==> config.mk <==
export PLATFORM = ihp-sg13g2
export DESIGN_NAME = pong_input_ctrl
export DESIGN_NICKNAME = d
export VERILOG_FILES = /design/src/rtl/pong_input_ctrl.sv
export SDC_FILE = /design/constraint.sdc
export NUM_CORES = 1
export LEC_CHECK = 0
export BUFFER_PORTS_ARGS = -buffer_cell sg13g2_buf_2
export CAP_MARGIN = 30
export CORE_UTILIZATION = 25
export CTS_CLUSTER_DIAMETER = 120
export DETAILED_ROUTE_END_ITERATION = 7
export PLACE_DENSITY = 0.5
export SLEW_MARGIN = 10
export SYNTH_ARGS = -nofsm -noshare
export SYNTH_HDL_FRONTEND = slang
export SYNTH_SLANG_ARGS = --single-unit
==> constraint.sdc <==
create_clock -name clk -period 1.8 [get_ports clk]
set_input_delay 0.27 -clock clk [delete_from_list [all_inputs] [get_ports clk]]
set_output_delay 0.27 -clock clk [all_outputs]
set_load 0.01 [all_outputs]
==> src/rtl/pong_input_ctrl.sv <==
// ---------------------------------------------------------------------------
// pong_input_ctrl
//
// Front end for the ping-pong game FSM. Cleans up two bouncy player buttons
// into latched press flags and generates the ball-advance tick. A press made
// anywhere inside a tick window is presented, stable, during that window's
// D cycle, so the game FSM only has to sample P0/P1 when D is high.
//
// Parameters
//   DEB_CYCLES : consecutive stable cycles needed to accept a level change
//   TICK_SLOW  : D period for speed 2'b00
//   TICK_MED   : D period for speed 2'b01
//   TICK_FAST  : D period for speed 2'b10
//   CNT_W      : width of debounce and tick counters
//
// Ports
//   clk       in  : system clock
//   reset     in  : asynchronous, active-high reset
//   btn0_raw  in  : player 0 button, asynchronous, active-high
//   btn1_raw  in  : player 1 button, asynchronous, active-high
//   speed     in  : 00 slow, 01 medium, 10 fast, 11 paused
//   D         out : registered one-cycle tick for the game FSM
//   P0        out : registered latched press flag, player 0
//   P1        out : registered latched press flag, player 1
// ---------------------------------------------------------------------------
module pong_input_ctrl #(
    parameter int DEB_CYCLES = 500000,
    parameter int TICK_SLOW  = 25000000,
    parameter int TICK_MED   = 12500000,
    parameter int TICK_FAST  = 6250000,
    parameter int CNT_W      = 25
) (
    input  logic       clk,
    input  logic       reset,
    input  logic       btn0_raw,
    input  logic       btn1_raw,
    input  logic [1:0] speed,
    output logic       D,
    output logic       P0,
    output logic       P1
);

    localparam logic [CNT_W-1:0] ZERO      = {CNT_W{1'b0}};
    localparam logic [CNT_W-1:0] ONE       = CNT_W'(1);
    localparam logic [CNT_W-1:0] DEB_TERM  = CNT_W'(DEB_CYCLES - 1);
    localparam logic [CNT_W-1:0] SLOW_TERM = CNT_W'(TICK_SLOW - 1);
    localparam logic [CNT_W-1:0] MED_TERM  = CNT_W'(TICK_MED - 1);
    localparam logic [CNT_W-1:0] FAST_TERM = CNT_W'(TICK_FAST - 1);

    logic [1:0]       btn_raw_s;
    logic [1:0]       s1_r;
    logic [1:0]       s2_r;
    logic [1:0]       lvl_r;
    logic [CNT_W-1:0] dc_r [2];
    logic [1:0]       press_s;
    logic [CNT_W-1:0] tc_r;
    logic [CNT_W-1:0] term_s;

    assign btn_raw_s = {btn1_raw, btn0_raw};

    // Two-flop synchronizer for both buttons.
    always_ff @(posedge clk or posedge reset) begin
        if (reset) begin
            s1_r <= 2'b00;
            s2_r <= 2'b00;
        end else begin
            s1_r <= btn_raw_s;
            s2_r <= s1_r;
        end
    end

    // Debounce: accept a new level only after DEB_CYCLES consecutive
    // cycles of disagreement with the current stable level.
    always_ff @(posedge clk or posedge reset) begin
        if (reset) begin
            lvl_r    <= 2'b00;
            dc_r[0]  <= ZERO;
            dc_r[1]  <= ZERO;
        end else begin
            for (int b = 0; b < 2; b++) begin
                if (s2_r[b] == lvl_r[b]) begin
                    dc_r[b] <= ZERO;
                end else if (dc_r[b] == DEB_TERM) begin
                    lvl_r[b] <= s2_r[b];
                    dc_r[b]  <= ZERO;
                end else begin
                    dc_r[b] <= dc_r[b] + ONE;
                end
            end
        end
    end

    // A press is the edge on which the stable level is about to go 0 -> 1;
    // flagging it combinationally lets the flag land on the same edge as lvl.
    always_comb begin
        press_s = 2'b00;
        for (int b = 0; b < 2; b++) begin
            if (s2_r[b] && !lvl_r[b] && (dc_r[b] == DEB_TERM)) begin
                press_s[b] = 1'b1;
            end else begin
                press_s[b] = 1'b0;
            end
        end
    end

    // Pending press flags: consumed by a D cycle, but a press arriving on
    // that very edge survives into the next window.
    always_ff @(posedge clk or posedge reset) begin
        if (reset) begin
            P0 <= 1'b0;
            P1 <= 1'b0;
        end else if (D) begin
            P0 <= press_s[0];
            P1 <= press_s[1];
        end else begin
            P0 <= P0 | press_s[0];
            P1 <= P1 | press_s[1];
        end
    end

    // Terminal count for the selected speed; paused maps to slow but the
    // tick process ignores it while paused.
    always_comb begin
        term_s = SLOW_TERM;
        case (speed)
            2'b00:   term_s = SLOW_TERM;
            2'b01:   term_s = MED_TERM;
            2'b10:   term_s = FAST_TERM;
            default: term_s = SLOW_TERM;
        endcase
    end

    // Tick generator. The >= compare makes a switch to a shorter period
    // fire at once if the counter is already past the new terminal count.
    always_ff @(posedge clk or posedge reset) begin
        if (reset) begin
            tc_r <= ZERO;
            D    <= 1'b0;
        end else if (speed == 2'b11) begin
            D    <= 1'b0;
        end else if (tc_r >= term_s) begin
            tc_r <= ZERO;
            D    <= 1'b1;
        end else begin
            tc_r <= tc_r + ONE;
            D    <= 1'b0;
        end
    end

endmodule

Word-level counts from Yosys, hierarchy flattened
Cells that the tools add are included.
- bits in registers: 84
- bits of input ports: 6
- output and inout bits: 3
- word-level logic and storage cells: 45
- $add $sub $neg: 3
- $lt $le $gt $ge: 1
- equality and inequality tests: 7
- multiplexer cells: 12
- bitwise logic cells: 4
- reductions and logical operators: 8
- operators by type and width (operator ; number):
    $mux W25 ; 5
    $add A25 B1 Y25 const B ; 3
    $eq A25 B19 Y1 const B ; 2
    $pmux W25 S2 ; 1
    $ge A25 B25 Y1 ; 1
    $mux W1 ; 6
    $eq A2 B2 Y1 const B ; 2
    $logic_and A1 B1 Y1 ; 4
    $reduce_and A2 Y1 ; 2
    $eq A1 B1 Y1 ; 2
    $eq A2 B1 Y1 const B ; 1
    $logic_not A1 Y1 ; 2
    $not A1 Y1 ; 2
    $or A1 B1 Y1 ; 2

Depth between registers and ports, before layout
Gate-level depths: netlist of run 1.
- depth in word-level cells: 6
- gate-level depth with buffers: 10
- depth with buffers taken out: 7

Least setup slack after synthesis of run 1
Ideal clock, no wire load.
- path kind: register to register
- start point: reg dc_r[25] (netlist bit)
- end point: reg dc_r[49] (netlist bit)
- library setup time: 118 ps
- arrival: 1495 ps
- required time: 1682 ps
- slack: 187 ps
- cell stages (with the launch flop): 9
- path buffers: 1
- period minus slack after synthesis: 1613 ps
- cells stage by stage: dfrbpq_1 > and4_2 > nand4_1 > nor4_2 > and3_1 > buf_8 > and3_2 > nand3_1 > mux2_1
- longest elaborated chain between the ends: 3
- elaborated cells on any way between the ends: 4
- those cells by class: add/sub (1); eq/ne (1); mux (2)
- RTL lines (item ; RTL line ; RTL):
    start: declaration ; 54 ; logic [CNT_W-1:0] dc_r [2];
    start signal: indexed assignment ; 87 ; dc_r[b] <= dc_r[b] + ONE;
    $add A25 B1 Y25 / $eq A25 B19 Y1 (equally long branches) ; 87, 83 ;
    $mux W25 (*) ; 83 ; end else if (dc_r[b] == DEB_TERM) begin
    $mux W25 (*) ; 81 ; if (s2_r[b] == lvl_r[b]) begin
Every way passes the cells marked *; elsewhere a longest branch is shown, timed or not.
A chain may end at the register's enable or synchronous reset.

Final worst setup path of run 1
Same ends and word-level chain as after synthesis.

==> metrics.cfg, run 1 <==
[timing]
drv_slew=0
fin_ws_ps=159
clock_skew_ps=9.04
tns_ps=0
maxSlewHeadroom_pct=88.9
period_needed_ps=1640
timing.final.crit_share_pct=91.2
finalHoldViolCount=0
fmax_ghz=0.609
worst_slew_pin_slew_ps=279
fanout_violations=1
rsz0062_at_grt=no
holdWs_ps=64.8
setup_viol=0

[cells_and_area]
final_nets=495
syn2layout_area_growth_pct=12.0
diodes=0
seqCellArea_mm2=0.00412
drive_above_1_share_pct=7.21
postLayoutCellArea_mm2=0.00870
final_cell_mix=dfrbpq_1, nor2_1, xnor2_1, nand2_1, xor2_1
fillers=2035
final_common_cell=dfrbpq_1
utilization_pct=28.5
multi_input_area_mm2=0.00336

[power_and_ir_drop]
ir_worst_vdd_mv=6.56
p_leak_nw=1400
power_density_mw_per_mm2=578

[critical_path]
cp.required_ps=1980
reg2reg_from=dc_r[25]
r2r_slack_ps=160
cp.arrival_ps=1820
cp_max_fo=5
endpoint_kind=flop
startpoint_type=flop
critPathKind=flop to flop
worstRegToRegCells=7
critical_path.startpoint=dc_r[25]
rr_endpoint=dc_r[49]

[route]
vias_per_cell=6.13
drtAntennaViolNets=0
drt_pass1_iterations=4
vias=3058
drt_wl_total_um=11600
drc=0
first_iter_violations=142
wl_per_cell_um=23.2

[clock_tree]
cts_hold_buf=0
clock-root-buffer=buf_8
cts_max_level=4
cts-resized-gates=0
cts_buffers=17
clk_pin_slew_worst_paths_ps=30
numClockSinks=84
clockBufferDepth=2
clock_latency_ps=300
cts_tree=done
cts_setup_buffers=0

[logic_synthesis]
yosys_warnings=1
synth_comb_area_leader=simple AND/OR/NAND/NOR gates
syn_nets=459
post_synth_xor_area_fraction_pct=12.3
synth_mux_area_share_pct=0.700
synth.avg_cell_area_um2=17.2
synth_compound_area_share_pct=4.81
yosys_register_bits=84
synth.distinct_cells=33
synth_simple_gate_area_share_pct=25.4
ys.flop_type=dfrbpq_1
netlist_area_mm2=0.00777
ys_seq_area_share_pct=52.9
syn_inst=453

[grt]
grt_pass1_wl_um=19600
grt_pass1_vias=3229
grt_max_degree=17
grt.total_usage_pct=3.72
grt_overflow=0
antenna_found_initial=0

[floorplan]
initial_core_util_pct=25.4
dieArea_mm2=0.0447
core_area_mm2=0.0305
die_y_um=211
tap_cells=0
rows=46
chipWidth_um=211
pin_count=9

[outcome]
violations=max-fanout violations
status=complete, but fails checks

[worst_hold_path]
min_delay_path_depth=1
min_from=btn0_raw
min_path_type=input pin to flop
worst_hold_path.endpoint=s1_r[0]

[placement]
hpwlAfterDp_um=8410
place_congestion=0.453
pre_cts_ws_ps=159
place_area_mm2=0.00789
port_buffers=8

[run]
max_cap_violations=0

-- cells in the mapped netlist (9+ instances only) --
cell | count | area share (%)
nor4_1 | 13 | 1.8
xnor2_1 | 35 | 6.5
nand2b_1 | 11 | 1.3
nor3_1 | 11 | 1.3
nor2_1 | 78 | 7.3
and4_1 | 12 | 2.2
nand2_1 | 34 | 3.2
dfrbpq_1 | 84 | 53
nand3_1 | 24 | 2.8
inv_1 | 19 | 1.3
and2_1 | 9 | 1.1
xor2_1 | 31 | 5.8
buf_1 | 17 | 1.6
o21ai_1 | 22 | 2.6
-- worst max path at each step --
stage | end | slack [ps] | cells after the start
2_1_floorplan | dc_r[49] | 190 | 8
3_3_place_gp | dc_r[49] | 180 | 7
3_5_place_dp | tc_r[9] | 160 | 9
4_1_cts | dc_r[49] | 140 | 7
5_1_grt | dc_r[49] | 60 | 7
6_report | dc_r[49] | 160 | 7
-- metrics by stage --
| stage | total power (W) | cells |
|---|---|---|
| 2_1_floorplan | 0.00302 | 453 |
| 3_3_place_gp | 0.00309 | 470 |
| 3_5_place_dp | 0.00309 | 470 |
| 4_1_cts | 0.00508 | 499 |
| 5_1_grt | 0.00522 | 499 |
| 6_report | 0.00503 | 499 |
-- power by group --
group | switching, W | internal, W
sequential | 0.000101 | 0.00268
combinational | 0.000165 | 0.000125
clock | 0.000611 | 0.00135
-- layout make-up --
class | count | share of cell area, %
inverter | 19 | 1.21
clock inverter | 12 | 0.750
multi-input combinational | 327 | 38.6
timing repair buffer | 40 | 3.59
sequential | 84 | 47.3
clock buffer | 17 | 8.61
-- sequential cells by signal, indices dropped and copies added, names as in the netlist --
register and cells:
s2_r 2, tc_r 25, D 1, lvl_r 2, P0 1, s1_r 2, P1 1, dc_r 50
-- critical path: stages (launching register included) --
cell,delay [ps]
dfrbpq_1,220
and4_2,210
nand4_1,220
nor4_2,230
and3_1,210
and3_2,170
nand3_1,110
mux2_1,150
-- cell families (layout without fill, tap and decap cells) --
family | after synthesis | in the layout
buffers and inverters | 42 | 88
XOR/XNOR | 66 | 66
AO/OA/AOI/OAI | 38 | 38
multiplexers | 3 | 3
flip-flops | 84 | 84
AND/OR/NAND/NOR | 220 | 220
-- per-layer routing --
metal,vias to the layer above,global-route usage [%],wire length (um)
Metal5,-,0,3
Metal4,2,0,57
Metal3,21,6.17,5170
Metal2,1364,9.01,6360
Metal1,1671,-,-
Note: power is estimated with default switching activity, not from simulation.
==> inputs of run 2 (changes only) <==
--- a/config.mk
+++ b/config.mk
@@ -7,6 +7,7 @@
 export LEC_CHECK = 0
 export BUFFER_PORTS_ARGS = -buffer_cell sg13g2_buf_2
 export CAP_MARGIN = 30
+export CORE_ASPECT_RATIO = 1.4
 export CORE_UTILIZATION = 25
 export CTS_CLUSTER_DIAMETER = 120
 export DETAILED_ROUTE_END_ITERATION = 7
==> metrics.cfg, run 2 (same netlist as run 1, synthesis figures left out) <==
[critical_path]
startpoint_type=flop
endpoint_kind=flop
r2r_slack_ps=140  ; -20 ps
cp_max_fo=5  ; unchanged
cp_slowest_cell=nand4_1
rr_endpoint=dc_r[49]
cp.arrival_ps=1840  ; +20 ps
worstRegToRegCells=7  ; unchanged
cp.required_ps=1980  ; about the same
cp_slowest_stage_delay_ps=240  ; about the same
reg2reg_from=dc_r[25]
path_cells=and4_2 > nand4_1 > nor4_2 > and3_1 > and3_2 > nand3_1 > mux2_1
critPathKind=flop to flop

[route]
drtAntennaViolNets=0  ; unchanged
drc=0  ; unchanged
first_iter_violations=158  ; +11%
drt_pass1_iterations=4  ; unchanged
vias_per_cell=6.35  ; +3.6%
drt_wl_total_um=11900  ; +2.4%
vias=3173  ; +3.8%
wl_per_cell_um=23.8  ; +2.2%

[timing]
fin_ws_ps=139  ; -19.8 ps
drv_slew=0  ; unchanged
fmax_ghz=0.602  ; -1.2%
finalHoldViolCount=0  ; unchanged
holdWs_ps=64.4  ; -0.438 ps
period_needed_ps=1660  ; +19.8 ps
setup_viol=0  ; unchanged
fanout_violations=1  ; unchanged
tns_ps=0  ; unchanged
rsz0062_at_grt=no
maxSlewHeadroom_pct=89.0  ; +0.14 points
clock_skew_ps=8.73  ; -0.311 ps
timing.final.crit_share_pct=92.3  ; +1.1 points
worst_slew_pin_slew_ps=276  ; -3.60 ps

[placement]
dp.cells=471  ; +0.21%
pre_cts_ws_ps=131  ; -27.7 ps
place_congestion=0.460  ; +1.6%
hpwlAfterDp_um=8850  ; +5.2%
port_buffers=8  ; unchanged

[worst_hold_path]
min_path_type=input pin to flop
worst_hold_path.endpoint=s1_r[1]
min_delay_path_depth=1  ; unchanged
min_from=btn1_raw

[power_and_ir_drop]
p_total_w=0.00504  ; about the same
power_density_mw_per_mm2=578  ; about the same
ir_worst_vdd_mv=60.6  ; +820%
p_leak_nw=1380  ; -1.5%

[clock_tree]
numClockSinks=84  ; unchanged
clk_pin_slew_worst_paths_ps=30  ; about the same
cts_setup_buffers=0  ; unchanged
cts_max_level=4  ; unchanged
cts_buffers=17  ; unchanged
cts_tree=done
clock-root-buffer=buf_8
clock_latency_ps=300  ; about the same
clockBufferDepth=2  ; unchanged

[grt]
grt_pass1_vias=3228  ; -0.031%
grt_overflow=0  ; unchanged
antenna_found_initial=0  ; unchanged
grt.total_usage_pct=3.87  ; +0.15 points
grt_pass1_wl_um=19900  ; +1.5%
grt_max_degree=17  ; unchanged

[floorplan]
rows=54  ; +17%
pin_count=9  ; unchanged
die_y_um=244  ; +15%
dieArea_mm2=0.0448  ; +0.40%
initial_core_util_pct=25.7  ; +0.23 points
core_area_mm2=0.0303  ; -0.89%
tap_cells=0  ; unchanged
chipWidth_um=184  ; -13%

[cells_and_area]
final_nets=496  ; +0.20%
regMostFlops=dc_r
diodes=0  ; unchanged
largest_register_ffs=50  ; unchanged
final_cell_mix=dfrbpq_1, nor2_1, xnor2_1, nand2_1, buf_1
syn2layout_area_growth_pct=12.1
drive_above_1_share_pct=6.80  ; -0.41 points
final_common_cell=dfrbpq_1
final_cells=500  ; +0.20%
largestRegisters=dc_r: 50 flops, tc_r: 25 flops

[run]
max_cap_violations=0  ; unchanged

[outcome]
violations=max-fanout violations
status=complete, but fails checks

[run 2: cell count changes in the layout (fill, tap and decap cells not counted)]
cell and change:
nor4_1 -1, buf_1 +4, buf_2 -3, nor4_2 +1
[run 2: layout make-up]
cell class,count,area [um^2]
multi-input combinational,327,3370
timing repair buffer,41,314
inverter,19,105
fill,2029,21600
clock buffer,17,749
clock inverter,12,65.3
sequential,84,4120
[run 2: worst max path at each step]
stage	startpoint	to	slack (ps)	cells past startpoint
6_report	dc_r[25]	dc_r[49]	140	7
5_1_grt	dc_r[25]	dc_r[49]	10	7
4_1_cts	dc_r[25]	dc_r[49]	110	7
3_5_place_dp	dc_r[25]	dc_r[49]	130	7
3_3_place_gp	dc_r[25]	dc_r[49]	160	7
2_1_floorplan	dc_r[25]	dc_r[49]	190	8
[run 2: critical path, delay by kind of cell, from the launching register on]
| family | cells | cell delay (ps) |
|---|---|---|
| simple gates | 6 | 1170 |
| flops | 1 | 220 |
| mux | 1 | 150 |
[run 2: power breakdown]
group / internal, W / switching [W]
registers: 0.00268 / 0.000105
clock network: 0.00135 / 0.000606
logic: 0.000125 / 0.000170
[run 2: layer usage]
| layer | global-route usage (%) | wire length (um) |
|---|---|---|
| Metal5 | 0 | 24 |
| Metal3 | 5.59 | 4770 |
| Metal4 | 0.0901 | 269 |
| Metal2 | 10.3 | 6810 |
[run 2: through the flow]
stage | util [%] | area, um^2
floorplan | - | 7770
global placement | 26.1 | 7890
detailed placement | 26.1 | 7890
CTS | 28.8 | 8710
global route | 28.8 | 8720
finish | 28.8 | 8720
[run 2: what timing repair did]
action | CTS | global route
hold buffers | 0 | 0
hold endpoints to repair | 0 | 0
gates resized for setup | 0 | 1
setup endpoints to repair | 0 | 3
==> inputs of run 3 (changes only) <==
--- a/config.mk
+++ b/config.mk
@@ -8,10 +8,10 @@
 export BUFFER_PORTS_ARGS = -buffer_cell sg13g2_buf_2
 export CAP_MARGIN = 30
 export CORE_ASPECT_RATIO = 1.4
-export CORE_UTILIZATION = 25
+export CORE_UTILIZATION = 47
 export CTS_CLUSTER_DIAMETER = 120
 export DETAILED_ROUTE_END_ITERATION = 7
-export PLACE_DENSITY = 0.5
+export PLACE_DENSITY = 0.74
 export SLEW_MARGIN = 10
 export SYNTH_ARGS = -nofsm -noshare
 export SYNTH_HDL_FRONTEND = slang
==> constraint.sdc (replaced) <==
create_clock -name clk -period 1.96 [get_ports clk]
set_input_delay 0.294 -clock clk [delete_from_list [all_inputs] [get_ports clk]]
set_output_delay 0.294 -clock clk [all_outputs]
set_load 0.01 [all_outputs]
==> metrics.cfg, run 3 (same netlist as run 1, synthesis figures left out) <==
[outcome]
status=complete, but fails checks
violations=max-fanout violations

[floorplan]
chipWidth_um=144  ; -22%
pin_count=9  ; unchanged
dieArea_mm2=0.0269  ; -40%
core_area_mm2=0.0159  ; -47%
die_y_um=187  ; -23%
rows=39  ; -28%
tap_cells=0  ; unchanged
initial_core_util_pct=48.8  ; +23 points

[critical_path]
critPathKind=flop to flop
r2r_slack_ps=340  ; +200 ps
cp.arrival_ps=1800  ; -40 ps
cp.required_ps=2140  ; +160 ps
cp_slowest_cell=dfrbpq_1
endpoint_kind=flop
path_cells=and4_2 > nand4_1 > nor4_2 > and3_1 > and3_2 > nand3_1 > mux2_1
startpoint_type=flop
cp_slowest_stage_delay_ps=230  ; about the same
cp_max_fo=5  ; unchanged

[route]
drt_pass1_iterations=4  ; unchanged
wl_metal3_um=4600  ; -3.7%
dr_wl_metal4_um=297  ; +10%
drtAntennaViolNets=0  ; unchanged
drc=0  ; unchanged
drt_wl_total_um=10800  ; -8.7%
wl_metal2_um=5950  ; -13%
wl_per_cell_um=21.8  ; -8.4%
first_iter_violations=165  ; +4.4%
vias=3168  ; -0.16%
top_layer=Metal4
vias_per_cell=6.36  ; +0.24%

[power_and_ir_drop]
power_frac_seq_pct=55.5  ; +0.2 points
power_switching_w=0.000790  ; -10%
pwr-share-comb_pct=5.8  ; about the same
ir_worst_vdd_mv=4.28  ; -93%
cellInternalPower_w=0.00381  ; -8.2%
p_leak_nw=497  ; -64%
switching_share_pct=17.2  ; -0.33 points
clkPwrFrac_pct=38.6  ; -0.2 points
power_density_mw_per_mm2=529  ; -8.4%

[timing]
drv_slew=0  ; unchanged
period_needed_ps=1620  ; -38.6 ps
fanout_violations=1  ; unchanged
finalHoldViolCount=0  ; unchanged
setup_viol=0  ; unchanged
worst_slew_pin_slew_ps=267  ; -8.86 ps
timing.final.crit_share_pct=82.8  ; -9.5 points
clock_skew_ps=12.0  ; +3.29 ps
rsz0062_at_grt=no
fmax_ghz=0.616  ; +2.4%
maxSlewHeadroom_pct=89.4  ; +0.35 points
tns_ps=0  ; unchanged

[placement]
hpwlAfterDp_um=7960  ; -10%
place_congestion=0.463  ; +0.59%
dp.cells=469  ; -0.42%
port_buffers=8  ; unchanged

[clock_tree]
numClockSinks=84  ; unchanged
cts_tree=done
cts_max_level=4  ; unchanged
cts_setup_buffers=0  ; unchanged
cts-resized-gates=0  ; unchanged
cts_hold_buf=0  ; unchanged
clk_pin_slew_worst_paths_ps=30  ; about the same
cts_buffers=17  ; unchanged
clockBufferDepth=2  ; unchanged
clock_latency_ps=300  ; about the same
clock-root-buffer=buf_8

[grt]
antenna_found_initial=0  ; unchanged
grt.total_usage_pct=6.10  ; +2.2 points
grt_pass1_vias=3171  ; -1.8%
grt_overflow=0  ; unchanged
grt_pass1_wl_um=18700  ; -6.1%
grt_max_degree=17  ; unchanged

[cells_and_area]
syn2layout_area_growth_pct=12.0
final_cells=498  ; -0.40%
drive_above_1_share_pct=6.43  ; -0.37 points
largest_register_ffs=50  ; unchanged
regMostFlops=dc_r
final_common_cell=dfrbpq_1
utilization_pct=54.7  ; +26 points
final_cell_mix=dfrbpq_1, nor2_1, xnor2_1, nand2_1
largestRegisters=dc_r: 50 flops, tc_r: 25 flops
diodes=0  ; unchanged
final_nets=494  ; -0.40%

[run]
max_cap_violations=0  ; unchanged

[worst_hold_path]
min_path_type=input pin to flop

[run 3: changes by cell type in the layout (fill, tap and decap cells not counted), sizes merged]
cell and change:
buf -2
[run 3: critical path: cells and delay by family, from the launching register on]
family | cells | cell delay, ps
muxes | 1 | 150
DFF | 1 | 230
and+or+nand+nor | 6 | 1130
[run 3: worst paths after layout]
| path | to | startpoint | depth (start not counted) |
|---|---|---|---|
| max in group asynchronous | dc_r[37] | reset | 4 |
| worst min-delay path | s1_r[1] | btn1_raw | 1 |
| min in group asynchronous | tc_r[21] | reset | 3 |
| worst min register to register | s2_r[0] | s1_r[0] | 0 |
| worst max-delay path | dc_r[49] | dc_r[25] | 7 |
| worst max register to register | dc_r[49] | dc_r[25] | 7 |
[run 3: final cells by class]
cell class | count | area (um^2)
multi-input cells | 327 | 3360
clock inverters | 12 | 65.3
inverters | 19 | 103
flip-flops and latches | 84 | 4120
clock buffers | 17 | 749
fillers | 868 | 7220
repair buffers | 39 | 314
[run 3: per-stage QoR]
step	hold slack [ps]	worst slack, ps	power [W]	area [um^2]
detailed placement	185	187	0.00284	7890
global route	58.4	171	0.00477	8700
CTS	91.9	331	0.00464	8700
finish	97.1	337	0.00460	8700
floorplan	184	3.45	0.00277	7770
global placement	185	251	0.00282	7890
[run 3: metal layers]
metal   up-vias  GRT usage [%]
Metal5        -              0
Metal4        0          0.153
Metal3       66           9.17
Metal2     1441           15.8
Metal1     1661              -
[run 3: power by group through the flow]
stage | logic (W) | clock network, W | registers, W
finish | 0.000268 | 0.00178 | 0.00256
global route | 0.000304 | 0.00189 | 0.00257
CTS | 0.000267 | 0.00181 | 0.00256
detailed placement | 0.000266 | 0 | 0.00258
global placement | 0.000252 | 0 | 0.00257
floorplan | 0.000241 | 0 | 0.00253
